--- src/rtl/color_pkg.sv ---
// Shared definitions for the colour-sensor front end and its downstream classifier.
package color_pkg;

    localparam int unsigned GATE_CYCLES_DEF = 12_500_000;
    localparam int unsigned SHIFT_DEF       = 3;

    typedef enum logic [1:0] {
        FILT_RED   = 2'b00,
        FILT_BLUE  = 2'b01,
        FILT_GREEN = 2'b11
    } filter_e;

    typedef enum logic [1:0] {
        ST_IDLE,
        ST_SETTLE,
        ST_GATE,
        ST_PUBLISH
    } state_e;

    // Fixed measurement order: RED -> BLUE -> GREEN -> RED.
    function automatic filter_e next_filter(input filter_e f);
        case (f)
            FILT_RED:  return FILT_BLUE;
            FILT_BLUE: return FILT_GREEN;
            default:   return FILT_RED;
        endcase
    endfunction

endpackage

--- src/rtl/edge_sync.sv ---
// Two-flop synchroniser for the sensor square wave plus a rising-edge pulse.
module edge_sync (
    input  logic clk,
    input  logic rst,
    input  logic i_async,
    output logic o_rise_c
);

    logic r_s1;
    logic r_s2;
    logic r_prev;

    always_ff @(posedge clk or posedge rst) begin
        if (rst) begin
            r_s1   <= 1'b0;
            r_s2   <= 1'b0;
            r_prev <= 1'b0;
        end else begin
            r_s1   <= i_async;
            r_s2   <= r_s1;
            r_prev <= r_s2;
        end
    end

    assign o_rise_c = r_s2 & ~r_prev;

endmodule

--- src/rtl/tcs_freq_sampler.sv ---
// Colour-sensor front end: steps the filter through RED/BLUE/GREEN, counts sensor
// edges over a gate window per filter and publishes the scaled frame at once.
module tcs_freq_sampler
    import color_pkg::*;
#(
    parameter int unsigned GATE_CYCLES   = GATE_CYCLES_DEF,
    parameter int unsigned SETTLE_CYCLES = 100_000,
    parameter int unsigned CNT_W         = 25,
    parameter int unsigned SHIFT         = SHIFT_DEF
) (
    input  logic             clk,
    input  logic             rst,
    input  logic             enable,
    input  logic             freq_in,
    output logic             select0,
    output logic             select1,
    output logic             select2,
    output logic             select3,
    output logic             EO,
    output logic [CNT_W-1:0] red,
    output logic [CNT_W-1:0] green,
    output logic [CNT_W-1:0] blue,
    output logic             sample_valid,
    output logic             overflow
);

    localparam int unsigned TMR_MAX = (GATE_CYCLES > SETTLE_CYCLES) ? GATE_CYCLES : SETTLE_CYCLES;
    localparam int unsigned TMR_W   = (TMR_MAX > 1) ? $clog2(TMR_MAX) : 1;

    state_e            r_state;
    filter_e           r_filt;
    logic [TMR_W-1:0]  r_tmr;
    logic [CNT_W-1:0]  r_cnt;
    logic [CNT_W-1:0]  r_sh_red;
    logic [CNT_W-1:0]  r_sh_blue;
    logic [CNT_W-1:0]  r_sh_green;
    logic [2:0]        r_sh_ovf;
    logic [CNT_W-1:0]  r_red;
    logic [CNT_W-1:0]  r_green;
    logic [CNT_W-1:0]  r_blue;
    logic              r_valid;
    logic              r_ovf;

    logic              w_rise;
    logic [CNT_W-1:0]  w_cnt_next;
    logic [CNT_W-1:0]  w_shl;
    logic [CNT_W-1:0]  w_scaled;
    logic              w_sat;

    edge_sync u_edge_sync (
        .clk      (clk),
        .rst      (rst),
        .i_async  (freq_in),
        .o_rise_c (w_rise)
    );

    // Saturating edge count including this cycle's edge, and its saturating scale.
    always_comb begin
        w_cnt_next = r_cnt;
        if (w_rise && (r_cnt != '1)) begin
            w_cnt_next = r_cnt + CNT_W'(1);
        end
        w_shl    = w_cnt_next << SHIFT;
        w_sat    = ((w_shl >> SHIFT) != w_cnt_next) || (w_cnt_next == '1);
        w_scaled = w_sat ? '1 : w_shl;
    end

    always_ff @(posedge clk or posedge rst) begin
        if (rst) begin
            r_state    <= ST_IDLE;
            r_filt     <= FILT_RED;
            r_tmr      <= '0;
            r_cnt      <= '0;
            r_sh_red   <= '0;
            r_sh_blue  <= '0;
            r_sh_green <= '0;
            r_sh_ovf   <= '0;
            r_red      <= '0;
            r_green    <= '0;
            r_blue     <= '0;
            r_valid    <= 1'b0;
            r_ovf      <= 1'b0;
        end else begin
            r_valid <= 1'b0;
            case (r_state)
                ST_IDLE: begin
                    r_filt <= FILT_RED;
                    r_tmr  <= '0;
                    r_cnt  <= '0;
                    if (enable) begin
                        r_state <= ST_SETTLE;
                    end
                end
                ST_SETTLE: begin
                    if (!enable) begin
                        r_state <= ST_IDLE;
                        r_filt  <= FILT_RED;
                    end else if (r_tmr == TMR_W'(SETTLE_CYCLES - 1)) begin
                        r_tmr   <= '0;
                        r_cnt   <= '0;
                        r_state <= ST_GATE;
                    end else begin
                        r_tmr <= r_tmr + TMR_W'(1);
                    end
                end
                ST_GATE: begin
                    if (!enable) begin
                        r_state <= ST_IDLE;
                        r_filt  <= FILT_RED;
                    end else if (r_tmr == TMR_W'(GATE_CYCLES - 1)) begin
                        r_tmr <= '0;
                        r_cnt <= '0;
                        case (r_filt)
                            FILT_RED: begin
                                r_sh_red    <= w_scaled;
                                r_sh_ovf[0] <= w_sat;
                            end
                            FILT_BLUE: begin
                                r_sh_blue   <= w_scaled;
                                r_sh_ovf[1] <= w_sat;
                            end
                            default: begin
                                r_sh_green  <= w_scaled;
                                r_sh_ovf[2] <= w_sat;
                            end
                        endcase
                        r_filt  <= next_filter(r_filt);
                        r_state <= (r_filt == FILT_GREEN) ? ST_PUBLISH : ST_SETTLE;
                    end else begin
                        r_tmr <= r_tmr + TMR_W'(1);
                        r_cnt <= w_cnt_next;
                    end
                end
                default: begin
                    r_red   <= r_sh_red;
                    r_blue  <= r_sh_blue;
                    r_green <= r_sh_green;
                    r_ovf   <= |r_sh_ovf;
                    r_valid <= 1'b1;
                    r_state <= enable ? ST_SETTLE : ST_IDLE;
                end
            endcase
        end
    end

    assign select0          = 1'b1;
    assign select1          = 1'b0;
    assign {select2, select3} = r_filt;
    assign EO               = 1'b0;
    assign red              = r_red;
    assign green            = r_green;
    assign blue             = r_blue;
    assign sample_valid     = r_valid;
    assign overflow         = r_ovf;

endmodule

--- config.mk ---
export PLATFORM = ihp-sg13g2
export DESIGN_NAME = tcs_freq_sampler
export DESIGN_NICKNAME = d
export VERILOG_FILES = /design/src/rtl/color_pkg.sv /design/src/rtl/edge_sync.sv /design/src/rtl/tcs_freq_sampler.sv
export SDC_FILE = /design/constraint.sdc
export NUM_CORES = 1
export LEC_CHECK = 0
export BUFFER_PORTS_ARGS = -buffer_cell sg13g2_buf_2
export CORE_AREA = 20 20 220 163
export DETAILED_ROUTE_END_ITERATION = 10
export DIE_AREA = 0 0 240 183
export MAX_ROUTING_LAYER = Metal4
export PLACE_DENSITY = 0.83
export SLEW_MARGIN = 20
export SYNTH_ARGS = -nofsm -noshare
export SYNTH_HDL_FRONTEND = slang
export SYNTH_SLANG_ARGS = --single-unit
--- constraint.sdc ---
create_clock -name clk -period 6 [get_ports clk]
set_input_delay 0.3 -clock clk [delete_from_list [all_inputs] [get_ports clk]]
set_output_delay 0.3 -clock clk [all_outputs]
set_load 0.05 [all_outputs]
# Word level (Yosys, flattened, before mapping)
# Index checks and enable logic that the tools add are counted.
# word_totals
regBits	211
latch_bits	0
mem_bits_rw	0
rom_bits	0
inputBits	4
word_cells	80
memories	0
# classes
n_addsub	2
n_mul	0
div	0
n_lt_le_gt_ge	0
n_eq_ne	15
n_shift	0
mux	26
n_bitwise	3
n_reduce_logical	16
# ops
cell	n
$mux W25	6
$mux W24	4
$pmux W25 S3	1
$pmux W24 S3	1
$add A25 B1 Y25 const B	1
$eq A25 B25 Y1 const B	1
$ne A25 B25 Y1 const B	1
$add A24 B1 Y24 const B	1
$eq A24 B17 Y1 const B	1
$eq A24 B24 Y1 const B	1
$mux W2	9
$reduce_and A4 Y1	4
$pmux W2 S3	2
$ne A2 B2 Y1 const B	5
$reduce_and A3 Y1	3
$ne A3 B3 Y1 const B	2
$reduce_bool A3 Y1	2
$reduce_or A3 Y1	2
$eq A2 B1 Y1 const B	2
$eq A2 B2 Y1 const B	2
$logic_not A2 Y1	2
$pmux W2 S2	1
$mux W1	2
$not A1 Y1	2
4 further kinds	4

# Logic depth before layout (Yosys ltp)
# Gate-level depths: netlist of the first run.
# depth
depth_word	7
depth_mapped	10
mapped_depth_nobuf	7

# Hierarchy
# Synthesis of the first run repeated with hierarchy kept, for this count alone.
# hier_totals
cells_unflattened	863
hier_area_um2	16501.6
# modules_own_cells
module	n_inst	cells_per_inst	area_per_inst_um2	seq_area_each_um2
tcs_freq_sampler	1	858	16336.5	9454.8
edge_sync	1	5	165.1	147.0

# Least setup slack after synthesis of the first run
# Ideal clock, no wire load.
# synth_path
kind	reg-to-reg
startpoint	register r_tmr[2]
endpoint	register r_sh_blue[24]
setup_ns	0.127
arrival_time_ns	1.243
t_required_ns	5.873
setup_slack_ns	4.630
path_stages_with_launch	9
path_buffers	3
cell_sequence	dfrbpq_1 nand3_1 nor4_2 and4_1 buf_2 nand4_1 buf_1 buf_4 o21ai_1
# synth_between
elab_chain_len	2
# synth_rtl
item	line_no	rtl
from (decl)	tcs_freq_sampler.sv:32	logic [TMR_W-1:0] r_tmr;
from (signal assigned)	tcs_freq_sampler.sv:103	r_tmr <= r_tmr + TMR_W'(1);
from (signal assigned)	tcs_freq_sampler.sv:130	r_tmr <= r_tmr + TMR_W'(1);
$eq A24 B24 Y1	tcs_freq_sampler.sv:110	end else if (r_tmr == TMR_W'(GATE_CYCLES - 1)) begin
$reduce_and A4 Y1 (no line)	n/a	
to (signal assigned)	tcs_freq_sampler.sv:119	r_sh_blue <= w_scaled;
to (decl)	tcs_freq_sampler.sv:35	logic [CNT_W-1:0] r_sh_blue;
# No other way between the ends.
# A chain may end at the register's enable or synchronous reset.

# Final worst setup path of the first run
# layout_path
startpoint	register r_tmr[2]
endpoint	register r_sh_green[18]
# layout_between
elab_chain_len	2
# layout_rtl
item	line_no	rtl
$eq A24 B24 Y1	tcs_freq_sampler.sv:110	
$reduce_and A4 Y1 (no line)	n/a	
to (signal assigned)	tcs_freq_sampler.sv:123	r_sh_green <= w_scaled;
to (decl)	tcs_freq_sampler.sv:36	logic [CNT_W-1:0] r_sh_green;
# No other way between the ends.

==> results.py, run 1 <==
metrics = {
    "critical_path": {
        "r2r-end": "r_sh_green[18]",
        "path_class": "reg2reg",
        "regToRegSetupSlack_ns": 3.43,
        "critPathSlowestCell": "nand4_1",
        "arrival_ns": 2.81,
        "required_ns": 6.24,
        "reg2regPathDepth": 10,
        "endpoint_kind": "register",
        "cp-start-kind": "register",
        "crit_chain": "nand3_1, nor4_2, nand4_1, nor3_1, buf_1, buf_1, buf_1, buf_1, nor2_1, a21oi_1",
        "crit_top_cell": "buf_1",
        "critPathMaxStageDelay_ns": 0.47,
        "cp_max_fo": 8,
        "regToRegStartpoint": "r_tmr[2]",
    },
    "timing": {
        "fmax_mhz": 390,
        "rsz0062_at_grt": "no",
        "hold_viol_final": 0,
        "period_needed_ns": 2.57,
        "setup_tns_ns": 0,
        "relSlewSlack_pct": 80.4,
        "drv_fanout": 1,
        "hold-worst-slack_ns": 0.192,
        "worst_pin_slew_ns": 0.492,
        "skew_ns": 0.0117,
        "fin_crit_sh_pct": 42.8,
        "maxSlewViolCount": 0,
        "setup_viol": 0,
    },
    "job": {
        "drv_cap": 0,
    },
    "drt": {
        "firstDrtPassIters": 4,
        "viasPerCell": 6.73,
        "drc": 0,
        "wl_um": 30600,
        "vias": 6821,
        "wl_per_cell_um": 30.2,
        "drt_iter0_markers": 515,
        "postRouteAntennaNets": 0,
    },
    "finish": {
        "regArea_sq_um": 9600,
        "areaGrowthSynthToFinish_pct": 13.2,
        "nets": 1015,
        "final_common_cell": "dfrbpq_1",
        "instances_no_fill": 1013,
        "drive_above_1_share_pct": 15.1,
        "fillers": 1210,
        "final_cell_mix": "dfrbpq_1 (196), buf_2 (82), a21oi_1 (80)",
        "diodes": 0,
        "multi_input_area_sq_um": 6060,
    },
    "synthesis": {
        "ys_seq_elements": 196,
        "yosysUniqueCellTypes": 38,
        "yosysTopAreaCell": "dfrbpq_1",
        "ys_warn_count": 1,
        "syn_avg_cell_area_sq_um": 19.0,
        "syn-cell-area_sq_um": 16500,
        "synth-main-ff-cell": "dfrbpq_1",
        "syn_inst": 869,
        "synth_top_cell_area_share_pct": 58.2,
        "netlist_top_cells_area": "dfrbpq_1 (58%), mux2_1 (7.4%), a21oi_1 (4.4%)",
        "ys_seq_area_share_pct": 58.2,
    },
    "die": {
        "num_rows": 37,
        "dieHeight_um": 183,
        "die_area_sq_um": 43900,
        "dieWidth_um": 240,
        "io_pins": 86,
        "initial_core_util_pct": 59.1,
        "coreArea_sq_um": 27900,
        "tap_cells": 0,
    },
    "global_route": {
        "grt_pass1_wl_um": 48200,
        "grt_overflow_total": 0,
        "grt_antenna_before_repair": 0,
        "first_global_vias": 7090,
        "grt_max_degree": 17,
        "track_usage_pct": 12.8,
    },
    "power_and_ir_drop": {
        "powerDensity_nw_per_um2": 166,
        "p_leak_nw": 716,
        "irDropWorstVdd_uv": 2400,
    },
    "clock_network": {
        "clock-sinks": 196,
        "cts_setup_buffers": 0,
        "cts_root_buffer": "buf_8",
        "cts_tree": "built",
        "path_clk_slew_ns": 0.03,
        "htree_levels": 5,
        "clockBufferDepth": 3,
        "insertion_delay_ns": 0.38,
        "cts_buffers": 49,
        "cts_resized": 0,
    },
    "hold_path": {
        "worstHoldPathType": "reg2reg",
        "worstHoldStart": "u_edge_sync.r_s1",
        "min_to": "u_edge_sync.r_s2",
        "whs_path_depth": 0,
    },
    "place": {
        "placed_cells": 959,
        "gp_congestion": 0.639,
        "place.port_buffers": 82,
        "hpwl_um": 22100,
    },
    "status": {
        "outcome": "finished, violations left",
        "failed_checks": "max-fanout violations",
    },
}
## worst max-delay path, delay by kind of cell, from the launching register on
family	cells	cell delay, ns
and+or+nand+nor	5	1.39
buffers and inverters	4	0.76
DFF	1	0.21
AOI/OAI and AO/OA	1	0.07
## what timing repair did
action                                  CTS  global route
endpoints found under the setup margin    0             0
hold buffers                              0             1
endpoints found under the hold margin     0             1
## through the flow
stage | instance area [sq um] | setup WS [ns] | utilization, % | power [W]
after global routing | 18700 | 3.20 | 67.0 | 0.00316
after CTS | 18700 | 3.47 | 66.9 | 0.00310
after floorplan | 16500 | 2.17 | - | 0.00190
after global placement | 17200 | 3.65 | 61.4 | 0.00192
final | 18700 | 3.43 | 67.0 | 0.00310
after detailed placement | 17200 | 3.49 | 61.4 | 0.00192
## state kept, by name (all words and copies together) (netlist names)
register and cells:
r_cnt 25, overflow 1, r_sh_green 23, red 23
r_state 2, green 23, u_edge_sync.r_prev 1, r_tmr 24
r_filt 2, blue 23, u_edge_sync.r_s1 1, sample_valid 1
u_edge_sync.r_s2 1, r_sh_red 23, r_sh_blue 23
## metal layers
| layer | vias to the layer above | wire, um | global-route usage (%) |
|---|---|---|---|
| Metal1 | 3454 | - | - |
| Metal2 | 3235 | 16000 | 22.8 |
| Metal3 | 132 | 14000 | 15.0 |
| Metal4 | 0 | 627 | 0.0300 |
| Metal5 | - | 0 | - |
## final cells by class
class	count	share of cell area (%)
clock inverter	4	0.116
sequential	196	51.4
tie	3	0.116
multi-input combinational	571	32.4
inverter	28	0.815
timing repair buffer	162	7.13
clock buffer	49	8.04
## cell families after synthesis
logic type,after synthesis,synth area share (%)
simple gates,297,16.4
mux,67,7.36
other cells,2,0.0879
flops,196,58.2
compound gates,186,11.1
buf+inv,100,5.04
xor+xnor,21,1.85
## power by group
group	switching [W]	internal, W	total (W)
clock	0.000396	0.000793	0.00119
sequential	0.00000933	0.00179	0.00180
combinational	0.0000796	0.0000334	0.000113
total	0.000485	0.00261	0.00310
## synthesized netlist by cell type (2+ instances only)
| master | number |
|---|---|
| nand3b_1 | 2 |
| nand2b_1 | 9 |
| nor2_2 | 3 |
| nor4_1 | 8 |
| xor2_1 | 13 |
| a21oi_1 | 80 |
| a22oi_1 | 11 |
| o21ai_1 | 63 |
| nor2_1 | 75 |
| dfrbpq_1 | 196 |
| nand2_1 | 75 |
| inv_1 | 28 |
| buf_2 | 25 |
| nand4_1 | 25 |
| buf_8 | 2 |
| and3_1 | 7 |
| buf_4 | 11 |
| nor3_2 | 5 |
| buf_1 | 34 |
| or3_1 | 2 |
| and4_1 | 9 |
| nor3_1 | 15 |
| a21o_1 | 23 |
| nor4_2 | 6 |
| nor2b_1 | 7 |
| a221oi_1 | 4 |
| nand3_1 | 27 |
| and2_1 | 11 |
| or2_1 | 7 |
| xnor2_1 | 8 |
| mux2_1 | 67 |
| a21oi_2 | 5 |
## worst max-delay path by stage
| stage | start | endpoint | slack (ns) | depth (start not counted) |
|---|---|---|---|---|
| 2_1_floorplan | rst | blue[10] | 2.17 | 1 |
| 3_3_place_gp | r_tmr[2] | r_sh_green[13] | 3.65 | 10 |
| 3_5_place_dp | r_tmr[2] | r_sh_green[18] | 3.49 | 10 |
| 4_1_cts | r_tmr[2] | r_sh_green[18] | 3.47 | 10 |
| 5_1_grt | r_tmr[2] | r_sh_green[18] | 3.20 | 10 |
| 6_report | r_tmr[2] | r_sh_green[18] | 3.43 | 10 |
Power figures use the tool's default switching activity.
==> run 2: changes to the inputs <==
--- a/config.mk
+++ b/config.mk
@@ -6,11 +6,11 @@
 export NUM_CORES = 1
 export LEC_CHECK = 0
 export BUFFER_PORTS_ARGS = -buffer_cell sg13g2_buf_2
-export CORE_AREA = 20 20 220 163
+export CORE_AREA = 20 20 221 164
 export DETAILED_ROUTE_END_ITERATION = 10
-export DIE_AREA = 0 0 240 183
+export DIE_AREA = 0 0 241 184
 export MAX_ROUTING_LAYER = Metal4
-export PLACE_DENSITY = 0.83
+export PLACE_DENSITY = 0.82
 export SLEW_MARGIN = 20
 export SYNTH_ARGS = -nofsm -noshare
 export SYNTH_HDL_FRONTEND = slang
==> constraint.sdc (replaced) <==
create_clock -name clk -period 2.6 [get_ports clk]
set_input_delay 0.13 -clock clk [delete_from_list [all_inputs] [get_ports clk]]
set_output_delay 0.13 -clock clk [all_outputs]
set_load 0.05 [all_outputs]
==> results.py, run 2 (same netlist as run 1, synthesis figures left out) <==
metrics = {
    "clock_network": {
        "postCtsHoldBufs": 2,
        "clock-sinks": 196,
        "insertion_delay_ns": 0.37,
        "cts_tree": "built",
        "clockBufferDepth": 3,
        "cts_resized": 0,
        "cts_setup_buffers": 0,
        "path_clk_slew_ns": 0.03,
        "cts_buffers": 49,
        "cts_root_buffer": "buf_8",
        "htree_levels": 5,
    },
    "timing": {
        "fmax_mhz": 488,
        "layout_setup_ws_ns": 0.549,
        "rsz0062_at_grt": "no",
        "fin_crit_sh_pct": 78.9,
        "skew_ns": 0.00957,
        "relSlewSlack_pct": 79.6,
        "setup_tns_ns": 0,
        "period_needed_ns": 2.05,
        "setup_viol": 0,
        "worst_pin_slew_ns": 0.512,
        "drv_fanout": 1,
        "maxSlewViolCount": 0,
        "hold_viol_final": 0,
    },
    "status": {
        "outcome": "finished, violations left",
        "failed_checks": "max-fanout violations",
    },
    "place": {
        "hpwl_um": 21700,
        "pre_cts_ws_ns": 0.660,
        "gp_congestion": 0.649,
        "placed_cells": 969,
        "place.port_buffers": 82,
    },
    "finish": {
        "fillers": 1201,
        "final_cell_mix": "dfrbpq_1 (196), buf_1 (86), buf_2 (85)",
        "regArea_sq_um": 9600,
        "nets": 1026,
        "reg.largest.list": "r_cnt x25, r_tmr x24",
        "areaGrowthSynthToFinish_pct": 13.8,
        "regMostFlops": "r_cnt",
        "largest_reg_flops": 25,
        "instances_no_fill": 1024,
        "drive_above_1_share_pct": 15.3,
        "diodes": 0,
        "multi_input_area_sq_um": 6060,
        "fin_util_pct": 67.0,
        "final_common_cell": "dfrbpq_1",
    },
    "drt": {
        "postRouteAntennaNets": 0,
        "wl_per_cell_um": 30.3,
        "vias": 6930,
        "drt_iter0_markers": 368,
        "viasPerCell": 6.77,
        "drc": 0,
        "wl_metal2_um": 15700,
        "firstDrtPassIters": 4,
        "metal3_length_um": 14500,
        "wl_um": 31000,
        "dr_wl_metal4_um": 915,
    },
    "critical_path": {
        "required_ns": 2.83,
        "regToRegStartpoint": "r_tmr[3]",
        "cp_max_fo": 8,
        "cp-start-kind": "register",
        "path_class": "reg2reg",
        "arrival_ns": 2.28,
        "reg2regPathDepth": 7,
        "regToRegSetupSlack_ns": 0.55,
        "endpoint_kind": "register",
        "r2r-end": "r_sh_red[11]",
    },
    "die": {
        "num_rows": 37,
        "die_area_sq_um": 44300,
        "initial_core_util_pct": 58.8,
        "io_pins": 86,
        "coreArea_sq_um": 28100,
        "dieWidth_um": 241,
        "dieHeight_um": 184,
        "tap_cells": 0,
    },
    "global_route": {
        "grt_pass1_wl_um": 49100,
        "grt_antenna_before_repair": 0,
        "grt_overflow_total": 0,
        "first_global_vias": 7177,
        "grt_max_degree": 17,
        "track_usage_pct": 12.9,
    },
    "hold_path": {
        "worstHoldPathType": "in2async",
    },
    "job": {
        "drv_cap": 0,
    },
    "power_and_ir_drop": {
        "irDropWorstVdd_uv": 7440,
        "p_leak_nw": 720,
        "powerDensity_nw_per_um2": 381,
    },
}
==> run 2: per-layer routing <==
| metal | part of all wire [%] | track usage (%) | up-vias |
|---|---|---|---|
| Metal3 | 47 | 15.6 | 173 |
| Metal5 | 0 | - | - |
| Metal1 | - | - | 3493 |
| Metal4 | 2.9 | 0.0697 | 0 |
| Metal2 | 50 | 22.2 | 3264 |
==> run 2: critical path, cell delays in order (launching register included) <==
cell and delay, ns:
dfrbpq_1 0.21, nand3_1 0.23, nor4_2 0.26, and4_1 0.32, nand4_1 0.48, buf_1 0.24, nand2_1 0.08, o21ai_1 0.09
==> run 2: final cells by class <==
type | instances | share of cell area (%)
flip-flops and latches | 196 | 51.1
multi-input cells | 571 | 32.3
clock buffers | 49 | 8.00
repair buffers | 173 | 7.60
inverters | 28 | 0.821
clock inverters | 4 | 0.116
tie cells | 3 | 0.116
==> run 2: worst max-delay path by stage <==
stage	endpoint	slack, ns	from	cells past startpoint
global route	r_sh_blue[22]	0.39	r_tmr[3]	6
floorplan	blue[10]	0.57	rst	1
detailed placement	r_sh_red[22]	0.66	r_tmr[3]	7
finish	r_sh_red[11]	0.55	r_tmr[3]	7
global placement	r_sh_red[20]	0.72	r_tmr[2]	7
CTS	r_sh_blue[23]	0.56	r_tmr[3]	7
==> run 2: where the power goes <==
part / total, W / switching (W) / internal (W)
Combinational: 0.000263 / 0.000183 / 0.0000792
Sequential: 0.00415 / 0.0000238 / 0.00412
Clock: 0.00274 / 0.000914 / 0.00183
==> run 2: stage by stage <==
stage / area, sq um / power (W) / hold slack (ns)
6_report: 18800 / 0.00716 / 0.00859
5_1_grt: 18800 / 0.00730 / 0.00714
4_1_cts: 18800 / 0.00716 / 0.0167
3_5_place_dp: 17200 / 0.00444 / 0.185
3_3_place_gp: 17200 / 0.00443 / 0.185
2_1_floorplan: 16500 / 0.00437 / 0.162
==> run 3: changes to the inputs <==
==> constraint.sdc (replaced) <==
create_clock -name clk -period 2.07 [get_ports clk]
set_input_delay 0.1035 -clock clk [delete_from_list [all_inputs] [get_ports clk]]
set_output_delay 0.1035 -clock clk [all_outputs]
set_load 0.05 [all_outputs]
==> results.py, run 3 (same netlist as run 1, synthesis figures left out) <==
metrics = {
    "status": {
        "outcome": "finished, violations left",
        "failed_checks": "max-fanout violations",
    },
    "clock_network": {
        "cts_buffers": 49,
        "cts_setup_buffers": 0,
        "cts_resized": 0,
        "insertion_delay_ns": 0.37,
        "postCtsHoldBufs": 2,
        "path_clk_slew_ns": 0.03,
        "clockBufferDepth": 3,
        "cts_root_buffer": "buf_8",
        "htree_levels": 5,
        "clock-sinks": 196,
        "cts_tree": "built",
    },
    "die": {
        "coreArea_sq_um": 28100,
        "die_area_sq_um": 44300,
        "dieHeight_um": 184,
        "num_rows": 37,
        "dieWidth_um": 241,
        "initial_core_util_pct": 58.8,
        "tap_cells": 0,
        "io_pins": 86,
    },
    "power_and_ir_drop": {
        "p_int_w": 0.00758,
        "p_clk_share_pct": 38.4,
        "p_leak_nw": 717,
        "switchingPower_w": 0.00141,
        "irDropWorstVdd_uv": 6940,
        "powerDensity_nw_per_um2": 476,
        "combPwrFrac_pct": 3.7,
        "seq_power_share_pct": 58.0,
        "switching_share_pct": 15.7,
    },
    "timing": {
        "rsz0062_at_grt": "no",
        "hold-worst-slack_ns": 0.159,
        "worst_pin_slew_ns": 0.371,
        "setup_viol": 0,
        "hold_viol_final": 0,
        "period_needed_ns": 1.83,
        "setup_tns_ns": 0,
        "drv_fanout": 1,
        "fmax_mhz": 547,
        "skew_ns": 0.00667,
        "maxSlewViolCount": 0,
        "fin_crit_sh_pct": 88.3,
        "relSlewSlack_pct": 85.2,
    },
    "finish": {
        "drive_above_1_share_pct": 15.3,
        "areaGrowthSynthToFinish_pct": 14.4,
        "nets": 1036,
        "final_cell_mix": "dfrbpq_1 (196), buf_1 (95), buf_2 (85)",
        "final_common_cell": "dfrbpq_1",
        "fillers": 1202,
        "largest_reg_flops": 25,
        "reg.largest.list": "r_cnt x25, r_tmr x24",
        "diodes": 0,
        "regMostFlops": "r_cnt",
    },
    "drt": {
        "viasPerCell": 6.77,
        "drt_iter0_markers": 464,
        "drc": 0,
        "wl_per_cell_um": 29.8,
        "wl_um": 30800,
        "postRouteAntennaNets": 0,
        "firstDrtPassIters": 4,
        "vias": 6997,
    },
    "critical_path": {
        "required_ns": 2.32,
        "arrival_ns": 2.08,
        "path_class": "reg2reg",
        "cp_max_fo": 8,
        "endpoint_kind": "register",
        "cp-start-kind": "register",
    },
    "place": {
        "place.port_buffers": 82,
        "gp_congestion": 0.645,
        "hpwl_um": 22700,
    },
    "global_route": {
        "grt_antenna_before_repair": 0,
        "grt_overflow_total": 0,
        "grt_pass1_wl_um": 49200,
        "grt_max_degree": 17,
        "track_usage_pct": 12.9,
        "first_global_vias": 7234,
    },
    "hold_path": {
        "worstHoldPathType": "in2async",
    },
    "job": {
        "drv_cap": 0,
    },
}
## run 3: cell count changes in the layout (fill, tap and decap cells not counted), sizes merged
cell | previous run | this run
buf | 220 | 230
## run 3: critical path, cell delays in order (launching register included)
cell	delay (ns)
dfrbpq_1	0.21
nand3_1	0.20
nor4_2	0.26
nand4_1	0.24
buf_1	0.19
nor4_2	0.26
buf_1	0.21
nor2_1	0.06
a21oi_1	0.06
## run 3: path summary, 6_finish.rpt
kind / startpoint / to / slack, ns / cells after the start
setup / recovery: r_tmr[2] / r_sh_red[7] / 0.24 / 8
hold / removal: rst / r_cnt[16] / 0.16 / 3
setup reg to reg: r_tmr[2] / r_sh_red[7] / 0.24 / 8
hold reg to reg: u_edge_sync.r_s1 / u_edge_sync.r_s2 / 0.19 / 0
max in group asynchronous: rst / green[3] / 1.33 / 5
min in group clk: u_edge_sync.r_s1 / u_edge_sync.r_s2 / 0.19 / 0
## run 3: power by group through the flow
stage,clock [W],sequential (W),combinational [W]
floorplan,0,0.00530,0.000186
detailed placement,0,0.00525,0.000322
global route,0.00362,0.00521,0.000360
global placement,0,0.00525,0.000315
CTS,0.00346,0.00521,0.000329
finish,0.00345,0.00521,0.000331
## run 3: metrics by stage
stage	total power (W)	util, %	instance area [sq um]	setup slack (ns)	instances
after floorplan	0.00549	-	16500	0.0706	870
after CTS	0.00900	67.3	18900	0.275	1034
final	0.00899	67.3	18900	0.243	1034
after global placement	0.00557	61.7	17300	0.326	979
after detailed placement	0.00558	61.7	17300	0.318	979
after global routing	0.00919	67.3	18900	0.101	1034
## run 3: layer usage
metal	GRT usage, %	vias to the layer above	wire [um]
Metal1	-	3507	-
Metal2	22.4	3336	15500
Metal3	15.3	154	14400
Metal4	0.289	0	919
Metal5	-	-	0
## run 3: area by class of cell
type / count / area [sq um] / area share (%)
Sequential cell: 196 / 9600 / 50.9
Multi-Input combinational cell: 571 / 6060 / 32.1
Timing Repair Buffer: 183 / 1520 / 8.03
Clock buffer: 49 / 1500 / 7.97
Inverter: 28 / 154 / 0.817
Clock inverter: 4 / 21.8 / 0.115
Tie cell: 3 / 21.8 / 0.115
